The PDK used here is ASAP7 with modified .lib files: the timing, capacitance and power values were changed, while the .lef, .gds and wire RC files are unchanged. All results below are for the modified .lib, and differ from what the original PDK gives.

==> config.mk <==
export PLATFORM = asap7
export DESIGN_NAME = response_sender_flat
export DESIGN_NICKNAME = d
export VERILOG_FILES = /design/src/rtl/response_sender_pkg.sv /design/src/rtl/response_sender_if.sv /design/src/rtl/response_sender_uart_tx.sv /design/src/rtl/response_sender.sv /design/src/flat_wrapper.sv
export SDC_FILE = /design/constraint.sdc
export NUM_CORES = 1
export LEC_CHECK = 0
export ABC_AREA = 1
export BC_NLDM_LIB_FILES = /design/modified/asap7sc7p5t_AO_RVT_FF_nldm_211120.lib /design/modified/asap7sc7p5t_INVBUF_RVT_FF_nldm_220122.lib /design/modified/asap7sc7p5t_OA_RVT_FF_nldm_211120.lib /design/modified/asap7sc7p5t_SIMPLE_RVT_FF_nldm_211120.lib /design/modified/asap7sc7p5t_SEQ_RVT_FF_nldm_220123.lib
export BUFFER_PORTS_ARGS = -buffer_cell BUFx4_ASAP7_75t_R
export CORE_ASPECT_RATIO = 1.25
export CORE_UTILIZATION = 45
export CORNER = BC
export CTS_CLUSTER_SIZE = 16
export DETAILED_ROUTE_END_ITERATION = 16
export PLACE_DENSITY = 0.79
export SKIP_LAST_GASP = 1
export SYNTH_ARGS = -nofsm -noshare
export SYNTH_HDL_FRONTEND = slang
export SYNTH_HIERARCHICAL = 1
export SYNTH_MINIMUM_KEEP_SIZE = 0
export SYNTH_SLANG_ARGS = --single-unit
==> constraint.sdc <==
# times in ps, capacitances in fF
create_clock -name i_Clock -period 195 [get_ports i_Clock]
set_input_delay 29.25 -clock i_Clock [delete_from_list [all_inputs] [get_ports i_Clock]]
set_output_delay 29.25 -clock i_Clock [all_outputs]
set_load 2 [all_outputs]
==> src/rtl/response_sender_pkg.sv <==
// Shared types and constants for the response transmit path: frame FSM,
// per-byte bit FSM and UART framing constants.
package response_sender_pkg;

  localparam logic UART_IDLE_LEVEL = 1'b1;
  localparam int   DATA_BITS       = 8;
  localparam int   FRAME_BYTES     = 2;

  typedef enum logic [1:0] {
    FRAME_IDLE      = 2'd0,
    FRAME_SEND_CODE = 2'd1,
    FRAME_SEND_DATA = 2'd2,
    FRAME_DONE      = 2'd3
  } frame_state_t;

  typedef enum logic [1:0] {
    BIT_IDLE  = 2'd0,
    BIT_START = 2'd1,
    BIT_DATA  = 2'd2,
    BIT_STOP  = 2'd3
  } bit_state_t;

  // Clock cycles one whole frame occupies on the line (start + data + stop per byte).
  function automatic int frame_cycles(input int clks_per_bit);
    return FRAME_BYTES * (DATA_BITS + 2) * clks_per_bit;
  endfunction

endpackage

==> src/rtl/response_sender_if.sv <==
// Request/line bundle between the response logic (master) and response_sender (slave).
interface response_sender_if;
  logic       i_Send;
  logic [7:0] i_Code;
  logic [7:0] i_Data;
  logic       o_Busy;
  logic       o_Tx_Serial;
  logic       o_Done;

  modport master (
    output i_Send, i_Code, i_Data,
    input  o_Busy, o_Tx_Serial, o_Done
  );

  modport slave (
    input  i_Send, i_Code, i_Data,
    output o_Busy, o_Tx_Serial, o_Done
  );
endinterface

==> src/rtl/response_sender_uart_tx.sv <==
// 8N1 LSB-first UART byte transmitter. o_Tx_Done is high during the last
// stop-bit cycle, and a new i_Tx_DV in that cycle chains the next byte gap-free.
module uart_tx
  import response_sender_pkg::*;
#(
  parameter int CLKS_PER_BIT = 434
) (
  input  logic       i_Clock,
  input  logic       i_Rst,
  input  logic       i_Tx_DV,
  input  logic [7:0] i_Tx_Byte,
  output logic       o_Tx_Active,
  output logic       o_Tx_Serial,
  output logic       o_Tx_Done
);

  localparam int               CNT_W        = $clog2(CLKS_PER_BIT);
  localparam logic [CNT_W-1:0] CNT_LAST     = CNT_W'(CLKS_PER_BIT - 1);
  localparam logic [CNT_W-1:0] CNT_PRE_LAST = CNT_W'(CLKS_PER_BIT - 2);
  localparam logic [2:0]       IDX_LAST     = 3'(DATA_BITS - 1);

  bit_state_t       state_r;
  logic [CNT_W-1:0] clk_cnt_r;
  logic [2:0]       bit_idx_r;
  logic [7:0]       shift_r;
  logic             serial_r;
  logic             active_r;
  logic             done_r;

  // Bit FSM: shift_r[0] always holds the data bit currently on the line.
  always_ff @(posedge i_Clock) begin
    if (i_Rst) begin
      state_r   <= BIT_IDLE;
      clk_cnt_r <= '0;
      bit_idx_r <= 3'd0;
      shift_r   <= 8'h00;
      serial_r  <= UART_IDLE_LEVEL;
      active_r  <= 1'b0;
      done_r    <= 1'b0;
    end else begin
      done_r <= 1'b0;
      case (state_r)
        BIT_IDLE: begin
          clk_cnt_r <= '0;
          bit_idx_r <= 3'd0;
          if (i_Tx_DV) begin
            shift_r  <= i_Tx_Byte;
            serial_r <= 1'b0;
            active_r <= 1'b1;
            state_r  <= BIT_START;
          end else begin
            serial_r <= UART_IDLE_LEVEL;
            active_r <= 1'b0;
          end
        end
        BIT_START: begin
          if (clk_cnt_r == CNT_LAST) begin
            clk_cnt_r <= '0;
            serial_r  <= shift_r[0];
            state_r   <= BIT_DATA;
          end else begin
            clk_cnt_r <= clk_cnt_r + CNT_W'(1);
          end
        end
        BIT_DATA: begin
          if (clk_cnt_r == CNT_LAST) begin
            clk_cnt_r <= '0;
            if (bit_idx_r == IDX_LAST) begin
              bit_idx_r <= 3'd0;
              serial_r  <= UART_IDLE_LEVEL;
              state_r   <= BIT_STOP;
            end else begin
              bit_idx_r <= bit_idx_r + 3'd1;
              shift_r   <= {1'b0, shift_r[7:1]};
              serial_r  <= shift_r[1];
            end
          end else begin
            clk_cnt_r <= clk_cnt_r + CNT_W'(1);
          end
        end
        BIT_STOP: begin
          // Registered done lands exactly on the final stop-bit cycle.
          if (clk_cnt_r == CNT_PRE_LAST) begin
            done_r <= 1'b1;
          end else begin
            done_r <= 1'b0;
          end
          if (clk_cnt_r == CNT_LAST) begin
            clk_cnt_r <= '0;
            if (i_Tx_DV) begin
              shift_r  <= i_Tx_Byte;
              serial_r <= 1'b0;
              state_r  <= BIT_START;
            end else begin
              serial_r <= UART_IDLE_LEVEL;
              active_r <= 1'b0;
              state_r  <= BIT_IDLE;
            end
          end else begin
            clk_cnt_r <= clk_cnt_r + CNT_W'(1);
          end
        end
        default: begin
          state_r  <= BIT_IDLE;
          serial_r <= UART_IDLE_LEVEL;
          active_r <= 1'b0;
        end
      endcase
    end
  end

  assign o_Tx_Active = active_r;
  assign o_Tx_Serial = serial_r;
  assign o_Tx_Done   = done_r;

endmodule

==> src/rtl/response_sender.sv <==
// Two-byte response frame sender: code byte then data byte, back to back on
// one UART line, with a one-cycle o_Done once the data stop bit has ended.
module response_sender
  import response_sender_pkg::*;
#(
  parameter int CLKS_PER_BIT = 434
) (
  input  logic               i_Clock,
  input  logic               i_Rst,
  response_sender_if.slave   bus
);

  frame_state_t frame_state_r;
  logic [7:0]   data_r;
  logic         busy_r;
  logic         done_r;

  logic         tx_dv_s;
  logic [7:0]   tx_byte_s;
  logic         tx_active_s;
  logic         tx_serial_s;
  logic         tx_done_s;

  // Byte hand-off: the code byte goes straight from the request, the data
  // byte is chained into the code byte's final stop-bit cycle.
  always_comb begin
    tx_dv_s   = 1'b0;
    tx_byte_s = bus.i_Code;
    case (frame_state_r)
      FRAME_IDLE, FRAME_DONE: tx_dv_s = bus.i_Send;
      FRAME_SEND_CODE: begin
        tx_dv_s   = tx_done_s & tx_active_s;
        tx_byte_s = data_r;
      end
      default: tx_dv_s = 1'b0;
    endcase
  end

  // Frame FSM; DONE accepts a new request just like IDLE.
  always_ff @(posedge i_Clock) begin
    if (i_Rst) begin
      frame_state_r <= FRAME_IDLE;
      data_r        <= 8'h00;
      busy_r        <= 1'b0;
      done_r        <= 1'b0;
    end else begin
      done_r <= 1'b0;
      case (frame_state_r)
        FRAME_IDLE, FRAME_DONE: begin
          if (bus.i_Send) begin
            data_r        <= bus.i_Data;
            busy_r        <= 1'b1;
            frame_state_r <= FRAME_SEND_CODE;
          end else begin
            busy_r        <= 1'b0;
            frame_state_r <= FRAME_IDLE;
          end
        end
        FRAME_SEND_CODE: begin
          if (tx_done_s) begin
            frame_state_r <= FRAME_SEND_DATA;
          end else begin
            frame_state_r <= FRAME_SEND_CODE;
          end
        end
        FRAME_SEND_DATA: begin
          if (tx_done_s) begin
            busy_r        <= 1'b0;
            done_r        <= 1'b1;
            frame_state_r <= FRAME_DONE;
          end else begin
            frame_state_r <= FRAME_SEND_DATA;
          end
        end
        default: begin
          busy_r        <= 1'b0;
          frame_state_r <= FRAME_IDLE;
        end
      endcase
    end
  end

  uart_tx #(.CLKS_PER_BIT(CLKS_PER_BIT)) u_uart_tx (
    .i_Clock     (i_Clock),
    .i_Rst       (i_Rst),
    .i_Tx_DV     (tx_dv_s),
    .i_Tx_Byte   (tx_byte_s),
    .o_Tx_Active (tx_active_s),
    .o_Tx_Serial (tx_serial_s),
    .o_Tx_Done   (tx_done_s)
  );

  assign bus.o_Busy      = busy_r;
  assign bus.o_Done      = done_r;
  assign bus.o_Tx_Serial = tx_serial_s;

endmodule

==> src/flat_wrapper.sv <==
// flat-port wrapper written by rule: the top's interface ports become plain ports
module response_sender_flat import response_sender_pkg::*;
#(
  parameter int CLKS_PER_BIT = 434
)
  (i_Clock, i_Rst, bus_i_Send, bus_i_Code, bus_i_Data, bus_o_Busy, bus_o_Tx_Serial, bus_o_Done);
  response_sender_if bus_i ();
  input  logic i_Clock;
  input  logic i_Rst;
  input wire logic [$bits(bus_i.i_Send)-1:0] bus_i_Send;
  input wire logic [$bits(bus_i.i_Code)-1:0] bus_i_Code;
  input wire logic [$bits(bus_i.i_Data)-1:0] bus_i_Data;
  output wire logic [$bits(bus_i.o_Busy)-1:0] bus_o_Busy;
  output wire logic [$bits(bus_i.o_Tx_Serial)-1:0] bus_o_Tx_Serial;
  output wire logic [$bits(bus_i.o_Done)-1:0] bus_o_Done;
  assign bus_i.i_Send = bus_i_Send;
  assign bus_i.i_Code = bus_i_Code;
  assign bus_i.i_Data = bus_i_Data;
  assign bus_o_Busy = bus_i.o_Busy;
  assign bus_o_Tx_Serial = bus_i.o_Tx_Serial;
  assign bus_o_Done = bus_i.o_Done;
  response_sender #(.CLKS_PER_BIT(CLKS_PER_BIT)) u_core (.i_Clock(i_Clock), .i_Rst(i_Rst), .bus(bus_i));
endmodule
==> asap7_excerpts/config.mk <==
# Some lines of asap7/config.mk
# A value set with ?= is a default, which the design's own settings replace.
export DONT_USE_CELLS          = *x1p*_ASAP7* *xp*_ASAP7*
export DONT_USE_CELLS          += SDF* ICG*
export PLACE_DENSITY ?= 0.60
export MIN_ROUTING_LAYER       ?= M2
export MIN_CLK_ROUTING_LAYER   ?= M4
export MAX_ROUTING_LAYER       ?= M7
==> asap7_excerpts/tech.lef <==
# Some lines of asap7/lef/asap7_tech_1x_201209.lef
LAYER M2
  TYPE ROUTING ;
  DIRECTION HORIZONTAL ;
  WIDTH 0.018 ;
  PITCH 0.045 0.036 ;
END M2
LAYER M3
  TYPE ROUTING ;
  DIRECTION VERTICAL ;
  PITCH 0.036 ;
  WIDTH 0.018 ;
END M3
LAYER M4
  TYPE ROUTING ;
  DIRECTION HORIZONTAL ;
  PITCH 0.048 ;
  WIDTH 0.024 ;
END M4
LAYER M5
  TYPE ROUTING ;
  DIRECTION VERTICAL ;
  PITCH 0.048 ;
  WIDTH 0.024 ;
END M5
LAYER M6
  TYPE ROUTING ;
  DIRECTION HORIZONTAL ;
  PITCH 0.064 ;
  WIDTH 0.032 ;
END M6
LAYER M7
  TYPE ROUTING ;
  DIRECTION VERTICAL ;
  PITCH 0.064 ;
  WIDTH 0.032 ;
  TYPE ROUTING ;
  DIRECTION VERTICAL ;
END M7
# Some lines of asap7/lef/asap7sc7p5t_28_R_1x_220121a.lef
SITE asap7sc7p5t
  CLASS CORE ;
  SIZE 0.054 BY 0.270 ;
END asap7sc7p5t
==> asap7_excerpts/setRC.tcl <==
# Some lines of asap7/setRC.tcl
# kohm/um and fF/um, for estimates until the routed wires are extracted.
set_layer_rc -layer M2 -resistance 4.62311E-02 -capacitance 1.84542E-01
set_layer_rc -layer M3 -resistance 3.63251E-02 -capacitance 1.53955E-01
set_layer_rc -layer M4 -resistance 2.03083E-02 -capacitance 1.89434E-01
set_layer_rc -layer M5 -resistance 1.93005E-02 -capacitance 1.71593E-01
set_layer_rc -layer M6 -resistance 1.18619E-02 -capacitance 1.76146E-01
set_layer_rc -layer M7 -resistance 1.25311E-02 -capacitance 1.47030E-01
set_wire_rc -signal -resistance 3.23151E-02 -capacitance 1.73323E-01
set_wire_rc -clock -resistance 5.13971E-02 -capacitance 1.44549E-01
==> asap7_excerpts/modified/cells.lib <==
/* modified .lib: these are not the original PDK's values */
/* An excerpt, not the whole library; the values are the modified ones that the flow read. It holds,
   for a selection of cell families, the type with the most total area after synthesis of the first
   run. It also covers part of the worst setup path after synthesis of the first run. Some of that
   path's arcs have their delay table, with only the index points near the path's slews and loads.
   Of an arc's conditions, only those that set its delay on the path are kept. Further tables are
   examples, with their first few index points only. Units and nominal conditions, the same in each
   file, are given once. Everything else is left out. */
/* /design/modified/asap7sc7p5t_AO_RVT_FF_nldm_211120.lib (modified) */
library (asap7sc7p5t_AO_RVT_FF_nldm_211120) {
  delay_model : table_lookup;
  capacitive_load_unit (1,ff);
  leakage_power_unit : "1pW";
  time_unit : "1ps";
  voltage_unit : "1V";
  input_threshold_pct_fall : 50;
  input_threshold_pct_rise : 50;
  nom_voltage : 0.77;
  output_threshold_pct_fall : 50;
  output_threshold_pct_rise : 50;
  slew_lower_threshold_pct_fall : 10;
  slew_lower_threshold_pct_rise : 10;
  slew_upper_threshold_pct_fall : 90;
  slew_upper_threshold_pct_rise : 90;
  lu_table_template (delay_template_7x7_x1) {
    variable_1 : input_net_transition;
    variable_2 : total_output_net_capacitance;
  }
  power_lut_template (power_template_7x7_x1) {
    variable_1 : input_transition_time;
    variable_2 : total_output_net_capacitance;
  }
  cell (AOI21x1_ASAP7_75t_R) {
    area : 0.11664;
    leakage_power () {
      value : 68.6737;
    }
    pin (Y) {
      direction : output;
      function : "(!A1 * !B) + (!A2 * !B)";
      timing () {
        related_pin : "A1";
        timing_sense : negative_unate;
        timing_type : combinational;
        cell_rise (delay_template_7x7_x1) {
          index_1 ("10, 20, 40");
          index_2 ("0.36, 0.72");
          values ( \
            "6.63202, 7.73791", \
            "7.86692, 9.1403", \
            "9.68774, 11.2739" \
          );
        }
      }
      internal_power () {
        related_pin : "B";
        when : "(!A1 * !A2)";
        rise_power (power_template_7x7_x1) {
          index_1 ("5, 10");
          index_2 ("0.36, 0.72");
          values ( \
            "0.237104, 0.240595", \
            "0.233114, 0.235051" \
          );
        }
      }
    }
    pin (A1) {
      direction : input;
      capacitance : 1.02903;
    }
    pin (A2) {
      direction : input;
      capacitance : 0.904509;
    }
    pin (B) {
      direction : input;
      capacitance : 1.03054;
    }
  }
}
/* /design/modified/asap7sc7p5t_INVBUF_RVT_FF_nldm_220122.lib (modified) */
library (asap7sc7p5t_INVBUF_RVT_FF_nldm_211120) {
  lu_table_template (delay_template_7x7_x1) {
    variable_1 : input_net_transition;
    variable_2 : total_output_net_capacitance;
  }
  cell (BUFx6f_ASAP7_75t_R) {
    area : 0.1458;
    leakage_power () {
      value : 200.916;
    }
    pin (Y) {
      direction : output;
      function : "A";
      timing () {
        related_pin : "A";
        timing_sense : positive_unate;
        timing_type : combinational;
        cell_rise (delay_template_7x7_x1) {
          index_1 ("5, 10, 20");
          index_2 ("2.88, 5.76");
          values ( \
            "7.93752, 9.14359", \
            "9.05619, 10.2562", \
            "10.8562, 12.0701" \
          );
        }
      }
    }
    pin (A) {
      direction : input;
      capacitance : 1.0532;
    }
  }
  cell (INVx1_ASAP7_75t_R) {
    area : 0.04374;
    leakage_power () {
      value : 26.4191;
    }
    pin (Y) {
      direction : output;
      function : "!A";
      timing () {
        related_pin : "A";
        timing_sense : negative_unate;
        timing_type : combinational;
        cell_rise (delay_template_7x7_x1) {
          index_1 ("5, 10, 20");
          index_2 ("1.44, 2.88");
          values ( \
            "9.02404, 13.892", \
            "11.141, 15.987", \
            "14.6743, 20.4144" \
          );
        }
      }
    }
    pin (A) {
      direction : input;
      capacitance : 0.485438;
    }
  }
}
/* /design/modified/asap7sc7p5t_OA_RVT_FF_nldm_211120.lib (modified) */
library (asap7sc7p5t_OA_RVT_FF_nldm_211120) {
  lu_table_template (delay_template_7x7_x1) {
    variable_1 : input_net_transition;
    variable_2 : total_output_net_capacitance;
  }
  power_lut_template (power_template_7x7_x1) {
    variable_1 : input_transition_time;
    variable_2 : total_output_net_capacitance;
  }
  cell (OAI21x1_ASAP7_75t_R) {
    area : 0.11664;
    leakage_power () {
      value : 62.2707;
    }
    pin (Y) {
      direction : output;
      function : "(!A1 * !A2) + (!B)";
      timing () {
        related_pin : "B";
        timing_sense : negative_unate;
        timing_type : combinational;
        when : "(!A1 * A2)";
        cell_fall (delay_template_7x7_x1) {
          index_1 ("10, 20");
          index_2 ("1.44, 2.88, 5.76");
          values ( \
            "9.74194, 12.7896, 18.8905", \
            "12.2085, 15.8427, 22.0347" \
          );
        }
      }
      internal_power () {
        related_pin : "B";
        when : "(!A1 * A2)";
        rise_power (power_template_7x7_x1) {
          index_1 ("5, 10, 20");
          index_2 ("0.72, 1.44");
          values ( \
            "0.295898, 0.30162", \
            "0.289044, 0.292496", \
            "0.289126, 0.291746" \
          );
        }
      }
    }
    pin (A1) {
      direction : input;
      capacitance : 1.11529;
    }
    pin (A2) {
      direction : input;
      capacitance : 0.971028;
    }
    pin (B) {
      direction : input;
      capacitance : 1.241;
    }
  }
}
/* /design/modified/asap7sc7p5t_SIMPLE_RVT_FF_nldm_211120.lib (modified) */
library (asap7sc7p5t_SIMPLE_RVT_FF_nldm_250407) {
  lu_table_template (delay_template_7x7) {
    variable_1 : input_net_transition;
    variable_2 : total_output_net_capacitance;
  }
  cell (AND2x2_ASAP7_75t_R) {
    area : 0.08748;
    cell_leakage_power : 87.7339;
    leakage_power () {
      value : 87.7339;
    }
    pin (Y) {
      direction : output;
      function : "(A * B)";
      timing () {
        related_pin : "A";
        timing_sense : positive_unate;
        timing_type : combinational;
        cell_rise (delay_template_7x7) {
          index_1 ("5, 10");
          index_2 ("1.44, 2.88, 5.76");
          values ( \
            "13.6336, 15.9681, 19.9951", \
            "14.5436, 16.8759, 20.8976" \
          );
        }
      }
    }
    pin (A) {
      direction : input;
      capacitance : 0.435456;
    }
    pin (B) {
      direction : input;
      capacitance : 0.444298;
    }
  }
  cell (NAND2x2_ASAP7_75t_R) {
    area : 0.1458;
    pin (Y) {
      direction : output;
      function : "(!A) + (!B)";
      timing () {
        related_pin : "B";
        timing_sense : negative_unate;
        timing_type : combinational;
        cell_rise (delay_template_7x7) {
          index_1 ("10, 20, 40");
          index_2 ("2.88, 5.76, 11.52");
          values ( \
            "9.94148, 13.911, 21.6194", \
            "12.8352, 17.2438, 24.9777", \
            "16.932, 22.7188, 31.7835" \
          );
        }
      }
    }
    pin (A) {
      direction : input;
      capacitance : 1.42738;
    }
    pin (B) {
      direction : input;
      capacitance : 1.5108;
    }
  }
  cell (NAND3x1_ASAP7_75t_R) {
    area : 0.16038;
    cell_leakage_power : 81.8722;
    leakage_power () {
      value : 81.8722;
    }
    pin (Y) {
      direction : output;
      function : "(!A) + (!B) + (!C)";
    }
    pin (A) {
      direction : input;
      capacitance : 0.966062;
    }
    pin (B) {
      direction : input;
      capacitance : 0.939733;
    }
    pin (C) {
      direction : input;
      capacitance : 0.906719;
    }
  }
  cell (NOR2x1_ASAP7_75t_R) {
    area : 0.08748;
    cell_leakage_power : 62.8459;
    leakage_power () {
      value : 62.8459;
    }
    pin (Y) {
      direction : output;
      function : "(!A * !B)";
    }
    pin (A) {
      direction : input;
      capacitance : 0.740819;
    }
    pin (B) {
      direction : input;
      capacitance : 0.750849;
    }
  }
  cell (NOR2x2_ASAP7_75t_R) {
    area : 0.1458;
    pin (Y) {
      direction : output;
      function : "(!A * !B)";
      timing () {
        related_pin : "B";
        timing_sense : negative_unate;
        timing_type : combinational;
        cell_rise (delay_template_7x7) {
          index_1 ("10, 20, 40");
          index_2 ("2.88, 5.76, 11.52");
          values ( \
            "9.38792, 13.136, 20.4876", \
            "11.7973, 16.2092, 23.5984", \
            "14.9419, 20.7172, 29.7063" \
          );
        }
      }
    }
    pin (A) {
      direction : input;
      capacitance : 1.43365;
    }
    pin (B) {
      direction : input;
      capacitance : 1.51407;
    }
  }
  cell (OR5x1_ASAP7_75t_R) {
    area : 0.11664;
    cell_leakage_power : 82.8875;
    leakage_power () {
      value : 82.8875;
    }
    pin (Y) {
      direction : output;
      function : "(A) + (B) + (C) + (D) + (E)";
      timing () {
        related_pin : "A";
        timing_sense : positive_unate;
        timing_type : combinational;
        cell_rise (delay_template_7x7) {
          index_1 ("5, 10, 20");
          index_2 ("0.72, 1.44");
          values ( \
            "10.465, 12.3348", \
            "11.7911, 13.6606", \
            "13.9847, 15.8743" \
          );
        }
      }
    }
    pin (A) {
      direction : input;
      capacitance : 0.590034;
    }
    pin (B) {
      direction : input;
      capacitance : 0.543377;
    }
    pin (C) {
      direction : input;
      capacitance : 0.541293;
    }
    pin (D) {
      direction : input;
      capacitance : 0.541715;
    }
    pin (E) {
      direction : input;
      capacitance : 0.584115;
    }
  }
  cell (XNOR2x2_ASAP7_75t_R) {
    area : 0.16038;
    pin (Y) {
      direction : output;
      function : "(A * B) + (!A * !B)";
      timing () {
        related_pin : "A";
        timing_sense : negative_unate;
        timing_type : combinational;
        when : "!B";
        cell_fall (delay_template_7x7) {
          index_1 ("20, 40");
          index_2 ("2.88, 5.76, 11.52, 23.04");
          values ( \
            "22.7911, 25.9338, 31.3858, 41.5359", \
            "25.1899, 28.3268, 33.7868, 43.9341" \
          );
        }
      }
    }
    pin (A) {
      direction : input;
      capacitance : 0.930726;
    }
    pin (B) {
      direction : input;
      capacitance : 0.872332;
    }
  }
  cell (XOR2x2_ASAP7_75t_R) {
    area : 0.16038;
    cell_leakage_power : 159.297;
    leakage_power () {
      value : 159.297;
    }
    pin (Y) {
      direction : output;
      function : "(A * !B) + (!A * B)";
    }
    pin (A) {
      direction : input;
      capacitance : 0.85641;
    }
    pin (B) {
      direction : input;
      capacitance : 0.930296;
    }
  }
}
/* /design/modified/asap7sc7p5t_SEQ_RVT_FF_nldm_220123.lib (modified) */
library (asap7sc7p5t_SEQ_RVT_FF_nldm_220123) {
  lu_table_template (delay_template_7x7) {
    variable_1 : input_net_transition;
    variable_2 : total_output_net_capacitance;
  }
  power_lut_template (passive_power_template_7x1) {
    variable_1 : input_transition_time;
  }
  cell (DFFHQNx1_ASAP7_75t_R) {
    area : 0.2916;
    leakage_power () {
      value : 152.205;
    }
    pin (QN) {
      direction : output;
      function : "IQN";
      timing () {
        related_pin : "CLK";
        timing_sense : non_unate;
        timing_type : rising_edge;
        cell_rise (delay_template_7x7) {
          index_1 ("5, 10, 20");
          index_2 ("2.88, 5.76");
          values ( \
            "49.7635, 60.4299", \
            "51.5645, 62.2549", \
            "54.6047, 65.2729" \
          );
        }
      }
    }
    pin (CLK) {
      direction : input;
      capacitance : 0.428048;
      internal_power () {
        when : "(!D * !QN)";
        fall_power (passive_power_template_7x1) {
          index_1 ("5, 10");
          values ( \
            "0.635046, 0.62992" \
          );
        }
      }
    }
    pin (D) {
      direction : input;
      capacitance : 0.509507;
    }
    ff (IQN,IQNN) {
      clocked_on : "CLK";
      next_state : "!D";
    }
  }
}
# results with the modified .lib
Yosys cells after proc, flatten, opt, wreduce, memory -nomap -nowiden
Index checks and enable logic that the tools add are counted.
Storage, ports and cells
  bits of input ports: 19
  register bits: 37
  logic and storage cells: 88
Cells by class
  reduce and logical (&&, ||, !) cells: 17
  add/subtract/negate cells: 2
  equality and inequality tests: 17
  bitwise gates (word level): 3
  multiplexer cells: 38
Operators with widths (count)
  8-bit 2-to-1 mux: 5
  8-bit one-hot mux with 3 select lines: 1
  9-bit == test, second input constant: 2
  9-bit one-hot mux with 2 select lines: 1
  1-bit 2-to-1 mux: 15
  2-bit != test, second input constant: 7
  2-bit 2-to-1 mux: 6
  9-bit by 1-bit adder with 9-bit output, second input constant: 1
  9-bit 2-to-1 mux: 1
  2-bit == test, second input constant: 4
  2-bit one-hot mux with 4 select lines: 1
  3-bit 2-to-1 mux: 2
  1-bit one-hot mux with 2 select lines: 3
  2-bit one-hot mux with 3 select lines: 1
  3-bit one-hot mux with 2 select lines: 1
  2-bit AND reduction: 3
  3-bit AND reduction: 2
  2-bit nonzero test: 3
  2-bit OR reduction: 3
  5-bit AND reduction: 1
  2-bit by 1-bit == test with 1-bit output, second input constant: 2
  2-bit zero test: 2
  1-bit one-hot mux with 4 select lines: 1
  4-bit AND reduction: 1
  7 further kinds: 8

Longest topological paths before layout
Gate-level depths: netlist of the first run.
  depth in word-level cells: 6
  gate-level depth with buffers: 10
  gate-level depth less buffers: 9

Hierarchy
Netlist of the first run, hierarchy kept.
By module, submodules not included
  uart_tx: area an instance 24.422 um^2, cells each 183, instances 1
  response_sender: area an instance 11.197 um^2, cells each 87, instances 1

Worst setup path before layout of the first run
Ideal clock, no wire load.
  kind: register to register
  from: reg u_core.frame_state_r[1]
  to: reg u_core.u_uart_tx.shift_r[1]
  setup slack: -0.6 ps
  data arrival time: 178.2 ps
  required time: 177.6 ps
  stages on the path, launching flop included: 9
  path buffers: 0
  library setup time: 17.4 ps
  cells stage by stage: DFFHQNx1 XNOR2x2 NAND2x2 OAI21x1 INVx1 NOR2x1 NOR2x2 OAI21x1 AOI21x1
On the way
  word-level cells in the longest chain between the ends: 6
  elaborated cells between the ends (all ways): 9
  those cells by class: eq/ne (2); mux (5); reduce/logical (2)
RTL lines
  start: declaration: line response_sender.sv:13  | frame_state_t frame_state_r;
  start signal: assignment: line response_sender.sv:42  | frame_state_r <= FRAME_IDLE;
  start signal: assignment: line response_sender.sv:53  | frame_state_r <= FRAME_SEND_CODE;
  start signal: assignment: line response_sender.sv:56  | frame_state_r <= FRAME_IDLE;
  2-bit == test / 2-bit zero test (equally long branches): line response_sender.sv:29  | case (frame_state_r)
  2-bit OR reduction: line response_sender.sv:29
  1-bit one-hot mux with 2 select lines (*): line response_sender.sv:29
  named net u_core.tx_dv_s: line response_sender.sv:18  | logic tx_dv_s;
  8-bit 2-to-1 mux (*): line response_sender_uart_tx.sv:46, response_sender_uart_tx.sv:90
  8-bit 2-to-1 mux: line response_sender_uart_tx.sv:88  | if (clk_cnt_r == CNT_LAST) begin
  8-bit one-hot mux with 3 select lines (*): line response_sender_uart_tx.sv:42  | case (state_r)
  end signal: assignment: line response_sender_uart_tx.sv:47  | shift_r <= i_Tx_Byte;
  end signal: assignment: line response_sender_uart_tx.sv:74  | shift_r <= {1'b0, shift_r[7:1]};
  end signal: assignment: line response_sender_uart_tx.sv:91  | shift_r <= i_Tx_Byte;
  end: declaration: line response_sender_uart_tx.sv:25  | logic [7:0] shift_r;
The timed path passes the listed nets; every way through them passes the cells marked *. The select of a mux whose other input is x is not followed.
A chain may end at the register's enable or synchronous reset.

Worst setup path after layout of the first run
  from: reg u_core.frame_state_r[0]
  to: reg u_core.u_uart_tx.shift_r[5]
Same word-level chain as after synthesis.

The excerpt's cells in the synthesized netlist of the first run
Cells by type
  DFFHQNx1: count 37, area 10.789 um^2
  OAI21x1: count 33, area 3.849 um^2
  AOI21x1: count 29, area 3.383 um^2
  NAND3x1: count 21, area 3.368 um^2
  NOR2x1: count 21, area 1.837 um^2
  INVx1: count 35, area 1.531 um^2
  NOR2x2: count 10, area 1.458 um^2
  NAND2x2: count 7, area 1.021 um^2
  XOR2x2: count 4, area 0.642 um^2
  BUFx6f: count 3, area 0.437 um^2
  AND2x2: count 4, area 0.350 um^2
  XNOR2x2: count 2, area 0.321 um^2
  OR5x1: count 1, area 0.117 um^2
  types not in the excerpt (16): count 63, area 6.517 um^2
  total: count 270, area 35.619 um^2

Slew, load and delay along the worst setup path after synthesis of the first run
Ideal clock, no wire load.
Start of the path
  kind: register to register
  launch clock arrival: 0.0 ps
Arc by arc
  DFFHQNx1: arc CLK -> QN, transitions rise -> rise, input slew 0.0 ps, load capacitance 3.63 fF, cell delay 50.7 ps
  XNOR2x2: arc A -> Y, transitions rise -> fall, input slew 35.2 ps, load capacitance 9.24 fF, cell delay 31.0 ps
  NAND2x2: arc B -> Y, transitions fall -> rise, input slew 20.4 ps, load capacitance 3.27 fF, cell delay 13.5 ps
  OAI21x1: arc B -> Y, transitions rise -> fall, input slew 15.9 ps, load capacitance 2.49 fF, cell delay 13.7 ps
  INVx1: arc A -> Y, transitions fall -> rise, input slew 18.0 ps, load capacitance 2.80 fF, cell delay 19.2 ps
  NOR2x1: arc A -> Y, transitions rise -> fall, input slew 26.0 ps, load capacitance 1.51 fF, cell delay 14.1 ps
  NOR2x2: arc B -> Y, transitions fall -> rise, input slew 15.6 ps, load capacitance 8.92 fF, cell delay 18.9 ps
  OAI21x1: arc A1 -> Y, transitions rise -> fall, input slew 29.9 ps, load capacitance 1.03 fF, cell delay 9.6 ps
  AOI21x1: arc A1 -> Y, transitions fall -> rise, input slew 12.5 ps, load capacitance 0.51 fF, cell delay 7.4 ps
End of the path
  data arrival time: 178.2 ps
  required time: 177.6 ps
  setup slack: -0.6 ps

# results with the modified .lib
==> results of run 1 <==
[layer usage]
layer	vias up	GRT usage (%)
M1	925	-
M2	1140	11.5
M3	51	12.9
M4	9	2.19
M5	0	1.56
M6	0	0
M7	-	0
[metrics by stage]
stage / instance area [um^2] / hold WS (ps) / std cells / setup slack, ps
after CTS: 40.1 / 17.3 / 369 / 6.85
after global placement: 39.7 / 45.9 / 363 / 10.8
final: 40.2 / 17.3 / 369 / 7.30
after global routing: 40.2 / 16.4 / 369 / 0.200
after detailed placement: 39.7 / 46.3 / 363 / 7.36
after floorplan: 35.6 / 22.2 / 270 / 6.18
[cell type report]
cell class,instances,area share (%)
Clock buffer,5,0.908
Sequential cell,37,26.9
Tap cell,72,5.23
Timing Repair Buffer,31,7.52
Inverter,43,5.48
Multi-Input combinational cell,180,53.8
Clock inverter,1,0.182
[worst max-delay path by stage]
| stage | start | to | slack [ps] | depth (start not counted) |
|---|---|---|---|---|
| after floorplan | u_core/frame_state_r[1] | u_core/u_uart_tx/shift_r[1] | 6 | 8 |
| after global placement | u_core/frame_state_r[0] | u_core/u_uart_tx/shift_r[2] | 11 | 8 |
| after detailed placement | u_core/frame_state_r[0] | u_core/u_uart_tx/shift_r[5] | 7 | 8 |
| after CTS | u_core/frame_state_r[0] | u_core/u_uart_tx/shift_r[6] | 7 | 8 |
| after global routing | u_core/frame_state_r[0] | u_core/u_uart_tx/shift_r[6] | 0.2 | 8 |
| final | u_core/frame_state_r[0] | u_core/u_uart_tx/shift_r[5] | 7 | 8 |
[kinds of logic (layout without fill, tap and decap cells)]
group                     Yosys count  in the layout  share of synthesized area [%]
AOI/OAI and AO/OA                  76             76                           23.8
xor gates and xnor gates            6              6                           2.70
buffers and inverters              53             80                           9.09
DFF                                37             37                           30.3
and+or+nand+nor                    98             98                           34.1
[power breakdown]
group | internal (uW) | switching, uW
Combinational | 115 | 267
Clock | 30.0 | 78.8
Sequential | 304 | 19.7
[Yosys cell counts (all sizes together)]
master / number
AOI21: 29
NOR2: 31
NAND3: 21
AND2: 4
DFFHQN: 37
NAND2: 26
XNOR2: 2
INV: 43
AND5: 1
NOR3: 8
OR2: 1
XOR2: 4
AO21: 14
OR5: 1
AND4: 1
BUF: 10
AND3: 4
OAI21: 33
[registers in the layout, summed over array words and instances (netlist names)]
name and cells:
u_core/bus.o_Busy 1, u_core/u_uart_tx/state_r 2, u_core/bus.o_Done 1, u_core/u_uart_tx/o_Tx_Done 1
u_core/u_uart_tx/o_Tx_Active 1, u_core/u_uart_tx/shift_r 8, u_core/u_uart_tx/bit_idx_r 3, u_core/frame_state_r 2
u_core/u_uart_tx/clk_cnt_r 9, u_core/data_r 8, u_core/u_uart_tx/o_Tx_Serial 1
[tightest hold or removal path: stages]
cell	delay, ps
BUFx4	11
NAND3x1	9
AOI21x1	7
[what timing repair did]
item / in CTS / in global routing
gates resized for setup: 0 / 1
setup buffers: 0 / 0
hold buffers: 0 / 0
endpoints found under the setup margin: 0 / 7
==> key figures, run 1 <==
Timing
  • Tmin final: 188 ps
  • Slew headroom: 76.6%
  • Fin crit share: 96.3%
  • Worst Tran Pin Value: ~75 ps
  • Final hold violation count: 0
  • # setup viols final: 0
  • F_max: 5.33 GHz
  • Setup TNS: 0 ps
  • RSZ-0062 raised after global routing: false
  • Final Skew: 2.11 ps
  • Max Slew Vio Count: 0

CTS
  • Clock Latency Late Sink: approximately 25 ps
  • H-tree depth: 2
  • Num CTS Buffers: 5
  • Clk slew on worst S/H paths: 16 ps
  • TritonCTS clock tree: done
  • Clock Sink Count: 37
  • Clock Tree Root: BUFx2
  • CTS Buffer Depth: 2

Placed design
  • Dpl hpwl: about 400 um
  • IO Port Bufs: 21
  • Final GP Congestion: a little over 0.5

Yosys
  • Largest cells by area after synthesis: DFFHQNx1 (30%), OAI21x1 (11%), AOI21x1 (9.5%)
  • Post-synthesis cell type count: 29
  • Synth warnings: 34
  • Cells after Synth: 270
  • Area of the mapped netlist: 35.6 um^2
  • Leading area contributor after synthesis: DFFHQNx1
  • Sequential-to-total area share from yosys stat: a little over 30%
  • Number of synthesized register bits: 37
  • Syn nets: 289
  • Avg Cell Area, Syn: 0.132 um^2
  • Synth top area share: between 30 and 40%

Setup path
  • Startpoint Class: register
  • CP bufs+invs: 2
  • Largest delay contributor family on the critical path: flip-flops
  • Reg2reg setup slack: 7 ps
  • Critical path class: register to register
  • Critical-path cell list: INVx4, NAND2x2, OR2x2, OAI21x1, INVx2, OAI21x1, NAND3x1, AOI21x1
  • R2r worst-path depth: 8
  • Slowest CP cell: DFFHQNx2
  • Element type at the critical path end: register
  • CP peak stage delay: 59 ps
  • Reg2reg end: u_core/u_uart_tx/shift_r[5]
  • Worst endpoint required time: about 210 ps
  • Crit path top cell by count: OAI21x1
  • Reg2reg start: u_core/frame_state_r[0]
  • Critical Path AT: between 200 and 250 ps
  • CP Max Fanout: 8

Routing
  • First DRT Iteration DRCs: 43
  • Via count: 2125
  • Antenna viol nets, final: 0
  • M2 WL: 187 um
  • WL M4: roughly 26 um
  • DR pass1 iterations: 2
  • DR WL M3: roughly 270 um
  • DRC errors left: 0
  • Top sig layer: M5
  • Drt wl/cell: around 1.3 um
  • Vias per inst: around 5.8
  • WL final: 498 um

GRT
  • Vias in the first global route: ~2200
  • All-Layer GR Usage: ~5.8%
  • Largest net degree at the start of global routing: 29
  • First-pass GRT wire length: ~900 um
  • Aggregate global routing overflow: 0

Cells and area
  • Area taken by multi-input logic gates: ~22 um^2
  • Leading cell type in the layout, fill and taps excluded: DFFHQNx1
  • Filler cell count: 383
  • FF+latch area: 10.8 um^2
  • Commonest non-fill, non-tap cells in the layout: DFFHQNx1 (36), INVx1 (34), OAI21x1 (33), AOI21x1 (29)
  • Nets: 317
  • # diodes: 0
  • Fraction of layout cells with a size suffix above 1: between 20% and 30%
  • Util after Layout: between 50% and 60%
  • Area Overhead vs Synth: 12.7%

Floorplan
  • Core ar.: about 77 um^2
  • Die width: roughly 10 um
  • Initial cell density of the core: a little under half
  • DIE HEIGHT: around 12 um
  • Die area: 119 um^2
  • Row count: 36
  • # IOs: 22

Power and ir drop
  • Maximum VDD drop: 0.00494 V
  • PwrDens: 20300 nW/um^2
  • Total power: 815 uW
  • Leakage: slightly above 0.02 uW

Worst hold path
  • WHS Endpoint: u_core/data_r[4]
  • Worst min-delay path startpoint: bus_i_Data[4]
  • WHS Path Cells: 3
  • Worst hold path type: primary input to register

Outcome
  • Outcome: complete, no violations

Job
  • Max-Cap Viols: 0
Power figures use the tool's default switching activity.
==> run 2: changes to the inputs <==
MAX_ROUTING_LAYER = M5   (was default)
# results with the modified .lib
==> run 2 against run 1 <==
  * Sequential power about the same
  * Cell count increased by 1.1%
  * Routed wire length rose by 0.80%
  * Core utilization grew 0.89 points
  * Setup slack gained 0.33 ps
  * Clock skew up 0.91 ps
  * Count of clock-buffer cells in the layout rose by 1
  * Critical path depth is the same
  * Critical endpoint unchanged
  * Clock power rose by 61%
  * Sequential share of layout area shrank 0.45 points
  * Highest routed layer unchanged
  * Sequential cell count is the same
  * Combinational power barely moved
==> key figures, run 2 (same netlist as run 1, synthesis figures left out) <==
CTS
  • Num CTS Buffers: 5 (unchanged)
  • Clock Tree Root: BUFx2
  • Clk slew on worst S/H paths: 17 ps (+2 ps)
  • Clock Latency Late Sink: 26 ps (about the same)
  • Clock Sink Count: 37 (unchanged)
  • Hold-fix buffer count after cts: 0 (unchanged)
  • TritonCTS clock tree: done
  • H-tree depth: 2 (unchanged)
  • CTS Buffer Depth: 2 (unchanged)

Setup path
  • Worst endpoint required time: 208 ps (about the same)
  • Element type at the critical path end: register
  • R2r worst-path depth: 8 (unchanged)
  • Reg2reg setup slack: 8 ps (about the same)
  • Startpoint Class: register
  • Critical path class: register to register
  • CP Max Fanout: 8 (unchanged)
  • Critical Path AT: 200 ps (about the same)

GRT
  • All-Layer GR Usage: 7.59% (+1.8 points)
  • Largest net degree at the start of global routing: 29 (unchanged)
  • Aggregate global routing overflow: 0 (unchanged)
  • First-pass GRT wire length: 904 um (+0.22%)
  • Vias in the first global route: 2191 (+1.5%)

Placed design
  • Final GP Congestion: 0.540 (+4.4%)
  • Dpl hpwl: 404 um (about the same)
  • Post-Place Cells: 363 (unchanged)
  • IO Port Bufs: 21 (unchanged)

Routing
  • DR WL M3: 273 um (+0.37%)
  • DRC errors left: 0 (unchanged)
  • WL M4: 24 um (-7.7%)
  • Vias per inst: 5.69 (-1.2%)
  • M2 WL: 192 um (+2.7%)
  • WL final: 502 um (+0.80%)
  • First DRT Iteration DRCs: 37 (-14%)
  • Antenna viol nets, final: 0 (unchanged)
  • Via count: 2123 (-0.094%)
  • Top sig layer: M5
  • Drt wl/cell: 1.35 um (-0.28%)
  • DR pass1 iterations: 2 (unchanged)

Timing
  • Worst Tran Pin Value: 74.2 ps (-0.708 ps)
  • F_max: 5.34 GHz (+0.18%)
  • Max Slew Vio Count: 0 (unchanged)
  • RSZ-0062 raised after global routing: false
  • Setup TNS: 0 ps (unchanged)
  • Final Skew: 3.02 ps (+0.910 ps)
  • Slew headroom: 76.8% (+0.22 points)
  • Fin crit share: 96.1% (-0.17 points)
  • # setup viols final: 0 (unchanged)
  • Final hold violation count: 0 (unchanged)
  • Tmin final: 187 ps (-0.331 ps)

Power and ir drop
  • Sw Ratio: 42.7% (-2.2 points)
  • PwrDens: 21600 nW/um^2 (+6.5%)
  • Maximum VDD drop: 0.00533 V (+8.0%)
  • P_int: 506 uW (+13%)
  • Psw: 377 uW (+3.1%)
  • Combinational share of power: 43.5% (-3.4 points)
  • Leakage: 0.0209 uW (+2.6%)
  • Clock share of power: 19.9% (+6.5 points)
  • Part of the power in registers: 36.6% (-3.1 points)

Floorplan
  • Die width: 9.96 um (unchanged)
  • Row count: 36 (unchanged)
  • Core ar.: 76.6 um^2 (unchanged)
  • # IOs: 22 (unchanged)
  • Die area: 119 um^2 (unchanged)
  • DIE HEIGHT: 11.9 um (unchanged)
  • Initial cell density of the core: 46.5% (unchanged)

Cells and area
  • Final cell count without fillers: 373 (+1.1%)
  • Area taken by multi-input logic gates: 21.6 um^2 (unchanged)
  • Nets: 319 (+0.63%)
  • Commonest non-fill, non-tap cells in the layout: DFFHQNx1 (36), INVx1 (34), OAI21x1 (33), AOI21x1 (29)
  • Largest register by flop count: u_core/u_uart_tx/clk_cnt_r
  • Leading cell type in the layout, fill and taps excluded: DFFHQNx1
  • Max reg flops: 9 (unchanged)
  • Filler cell count: 381 (-0.52%)
  • Regs by FF count: u_core/u_uart_tx/clk_cnt_r: 9 flops, u_core/data_r: 8 flops, u_core/u_uart_tx/shift_r: 8 flops
  • # diodes: 0 (unchanged)
  • Fraction of layout cells with a size suffix above 1: 27.9% (+0.97 points)
  • FF+latch area: 10.8 um^2 (unchanged)
  • Area Overhead vs Synth: 14.7%

Outcome
  • Outcome: complete, no violations

Worst hold path
  • WHS Path Cells: 3 (unchanged)
  • Worst hold path type: primary input to register

Job
  • Max-Cap Viols: 0 (unchanged)
==> run 2: cell types whose count changed in the layout (fill, tap and decap cells not counted) <==
| cell | previous run | this run |
|---|---|---|
| BUFx24 | 0 | 1 |
| BUFx3 | 10 | 12 |
| INVx3 | 4 | 5 |
==> run 2: critical path, cell delays in order (launching register included) <==
cell and delay [ps]:
DFFHQNx2 59, INVx4 10, NAND2x2 6, OR2x2 15, OAI21x1 16, INVx2 13, OAI21x1 32, NAND3x1 12
AOI21x1 9
==> run 2: cell type report <==
class	instances	area share, %
timing repair buffer	33	7.82
sequential	37	26.5
multi-input combinational	180	52.9
inverter	43	5.39
clock inverter	2	0.357
clock buffer	6	1.96
tap	72	5.14
==> run 2: per-layer routing <==
layer / vias up / track usage (%)
M7: - / -
M6: 0 / -
M5: 0 / 1.67
M4: 10 / 1.64
M3: 66 / 13.1
M2: 1117 / 11.6
M1: 930 / -
==> run 2: final timing paths <==
kind | start | endpoint
setup / recovery | u_core/frame_state_r[0] | u_core/u_uart_tx/shift_r[5]
hold / removal | bus_i_Data[4] | u_core/data_r[4]
setup reg to reg | u_core/frame_state_r[0] | u_core/u_uart_tx/shift_r[5]
hold reg to reg | u_core/u_uart_tx/o_Tx_Active | u_core/u_uart_tx/o_Tx_Active
==> run 2: power groups by stage <==
| stage | registers [uW] | clock network (uW) | logic (uW) |
|---|---|---|---|
| global route | 325 | 186 | 405 |
| global placement | 332 | 0 | 381 |
| CTS | 323 | 179 | 386 |
| floorplan | 330 | 0 | 336 |
| finish | 323 | 175 | 385 |
| detailed placement | 332 | 0 | 384 |
==> run 2: timing repair <==
action | CTS | global route
resized for setup | 0 | 1
setup endpoints to repair | 0 | 8
setup buffers | 0 | 2
==> run 2: through the flow <==
step	util [%]	power (uW)	hold slack (ps)	setup slack, ps	instance area (um^2)
6_report	53.3	883	15.9	7.63	40.8
5_1_grt	53.3	917	14.1	0.0913	40.8
4_1_cts	53.0	888	15.5	5.54	40.6
3_5_place_dp	51.8	717	46.3	6.68	39.7
3_3_place_gp	51.8	713	45.9	10.6	39.7
2_1_floorplan	-	667	22.2	6.18	35.6
==> run 3: changes to the inputs <==
BUFFER_PORTS_ARGS = -buffer_cell BUFx2_ASAP7_75t_R   (was -buffer_cell BUFx4_ASAP7_75t_R)
# results with the modified .lib
==> run 3 against run 2 <==
  * Via count shrank 0.99%
  * Combinational power down 3%
  * Cell count decreased by 0.27%
  * Sequential power barely moved
  * Worst hold slack worse by 2.4 ps
  * Routed wire length fell by 3.6%
  * Setup slack gained 1.4 ps
  * Clock skew fell by 0.82 ps
  * Critical path type unchanged
==> key figures, run 3 (same netlist as run 1, synthesis figures left out) <==
CTS
  • Num CTS Buffers: 5 (unchanged)
  • Hold-fix buffer count after cts: 0 (unchanged)
  • H-tree depth: 2 (unchanged)
  • Clock Latency Late Sink: 25 ps (about the same)
  • Clock Tree Root: BUFx2
  • Clock Sink Count: 37 (unchanged)
  • Clk slew on worst S/H paths: 16 ps (about the same)
  • CTS Buffer Depth: 2 (unchanged)
  • TritonCTS clock tree: done

GRT
  • All-Layer GR Usage: 7.26% (-0.33 points)
  • M3 Resource Use GR: 12.2% (-0.88 points)
  • Global Route M4 Usage: 1.30% (-0.34 points)
  • Most Crowded Layer GR: M3
  • M2 Usage GRT: 11.6% (+0.073 points)
  • Aggregate global routing overflow: 0 (unchanged)
  • Vias in the first global route: 2153 (-1.7%)
  • Largest net degree at the start of global routing: 18 (-38%)
  • First-pass GRT wire length: 882 um (-2.4%)

Power and ir drop
  • P_int: 458 uW (-9.4%)
  • Leakage: 0.0200 uW (-4.1%)
  • Psw: 371 uW (-1.6%)
  • PwrDens: 20800 nW/um^2 (-3.7%)
  • Maximum VDD drop: 0.00471 V (-12%)
  • Sw Ratio: 44.8% (+2.0 points)
  • Part of the power in registers: 39.0% (+2.4 points)
  • Combinational share of power: 45.3% (+1.8 points)
  • Clock share of power: 15.7% (-4.2 points)

Routing
  • DR pass1 iterations: 2 (unchanged)
  • Drt wl/cell: 1.30 um (-3.3%)
  • First DRT Iteration DRCs: 14 (-62%)
  • DRC errors left: 0 (unchanged)
  • Via count: 2102 (-0.99%)
  • Antenna viol nets, final: 0 (unchanged)
  • WL final: 484 um (-3.6%)
  • Vias per inst: 5.65 (-0.72%)

Setup path
  • Startpoint Class: register
  • R2r worst-path depth: 8 (unchanged)
  • Element type at the critical path end: register
  • Critical-path cell list: XNOR2x2, NAND2x2, OAI21x1, INVx2, NOR2x1, NOR2x2, OAI21x1, AOI21x1
  • CP peak stage delay: 58 ps (about the same)
  • CP Max Fanout: 8 (unchanged)
  • Critical path class: register to register
  • Largest delay contributor family on the critical path: flip-flops
  • Critical Path AT: 200 ps (about the same)
  • Worst endpoint required time: 209 ps (about the same)
  • Number of cells on the critical path: 8 (unchanged)
  • Crit path top cell by count: OAI21x1
  • CP bufs+invs: 1 (-1)
  • Slowest CP cell: DFFHQNx2

Worst hold path
  • Worst hold path type: primary input to register
  • WHS Path Cells: 3 (unchanged)

Timing
  • Slew headroom: 76.5% (-0.33 points)
  • Final hold violation count: 0 (unchanged)
  • Final Worst Setup Slack: 9.01 ps (+1.39 ps)
  • Max Slew Vio Count: 0 (unchanged)
  • Fin crit share: 95.4% (-0.71 points)
  • Worst Tran Pin Value: 75.2 ps (+1.04 ps)
  • F_max: 5.38 GHz (+0.75%)
  • # setup viols final: 0 (unchanged)
  • Final Skew: 2.20 ps (-0.820 ps)
  • Tmin final: 186 ps (-1.39 ps)

Floorplan
  • # IOs: 22 (unchanged)
  • Row count: 36 (unchanged)
  • DIE HEIGHT: 11.9 um (unchanged)
  • Die area: 119 um^2 (unchanged)
  • Initial cell density of the core: 46.5% (unchanged)
  • Core ar.: 76.6 um^2 (unchanged)
  • Die width: 9.96 um (unchanged)

Cells and area
  • Nets: 318 (-0.31%)
  • Area Overhead vs Synth: 11.8%
  • Leading cell type in the layout, fill and taps excluded: DFFHQNx1
  • Regs by FF count: u_core/u_uart_tx/clk_cnt_r: 9 flops, u_core/data_r: 8 flops, u_core/u_uart_tx/shift_r: 8 flops
  • Fraction of layout cells with a size suffix above 1: 27.7% (-0.24 points)
  • Max reg flops: 9 (unchanged)
  • Largest register by flop count: u_core/u_uart_tx/clk_cnt_r
  • # diodes: 0 (unchanged)
  • Util after Layout: 52.0% (-1.3 points)
  • Commonest non-fill, non-tap cells in the layout: DFFHQNx1 (36), INVx1 (34), OAI21x1 (33), AOI21x1 (29), BUFx2 (27)

Placed design
  • Dpl hpwl: 398 um (-1.5%)
  • Final GP Congestion: 0.514 (-4.7%)
  • Dpl ws: 5.97 ps (-0.706 ps)
  • IO Port Bufs: 21 (unchanged)

Job
  • Max-Cap Viols: 0 (unchanged)

Outcome
  • Outcome: complete, no violations
==> run 3: power by group through the flow <==
stage	clock [uW]	sequential (uW)	combinational, uW
after floorplan	0	330	336
after global placement	0	332	376
after detailed placement	0	332	378
after CTS	132	324	379
after global routing	142	326	396
final	130	323	375
==> run 3: per-layer routing <==
metal	routed length [um]	vias to the layer above
M4	13	11
M6	0	0
M2	197	1126
M3	262	37
M7	0	-
M5	11	0
M1	-	928
==> run 3: worst paths after layout <==
| check | start | to | slack, ps |
|---|---|---|---|
| worst max-delay path | u_core/frame_state_r[0] | u_core/u_uart_tx/shift_r[7] | 9 |
| worst min-delay path | bus_i_Data[1] | u_core/data_r[1] | 13 |
| worst max register to register | u_core/frame_state_r[0] | u_core/u_uart_tx/shift_r[7] | 9 |
| worst min register to register | u_core/u_uart_tx/o_Tx_Active | u_core/u_uart_tx/o_Tx_Active | 48 |
==> run 3: stage by stage <==
| stage | hold WS [ps] | power [uW] | instances | instance area [um^2] | TNS, ps |
|---|---|---|---|---|---|
| final | 13.4 | 829 | 372 | 39.8 | 0 |
| after global routing | 11.3 | 863 | 372 | 39.8 | -0.305 |
| after CTS | 12.9 | 835 | 370 | 39.6 | 0 |
| after detailed placement | 42.5 | 711 | 362 | 39.0 | 0 |
| after global placement | 42.1 | 708 | 362 | 39.0 | 0 |
| after floorplan | 22.2 | 667 | 270 | 35.6 | 0 |
==> run 3: area by class of cell <==
cell class,instances,area [um^2]
fillers,398,36.8
multi-input cells,180,21.6
flip-flops and latches,37,10.8
repair buffers,32,2.49
inverters,43,2.20
well taps,72,2.10
clock buffers,7,0.554
clock inverters,1,0.0875
==> run 3: repair_timing <==
action	4_1_cts	5_1_grt
setup buffers	0	2
resized for setup	0	1
setup endpoints to repair	0	6
hold endpoints to repair	0	0
==> run 3: tightest hold or removal path, delay by kind of cell <==
family / cells / cell delay, ps
and+or+nand+nor: 1 / 9
AOI/OAI and AO/OA: 1 / 7
buffers and inverters: 1 / 8
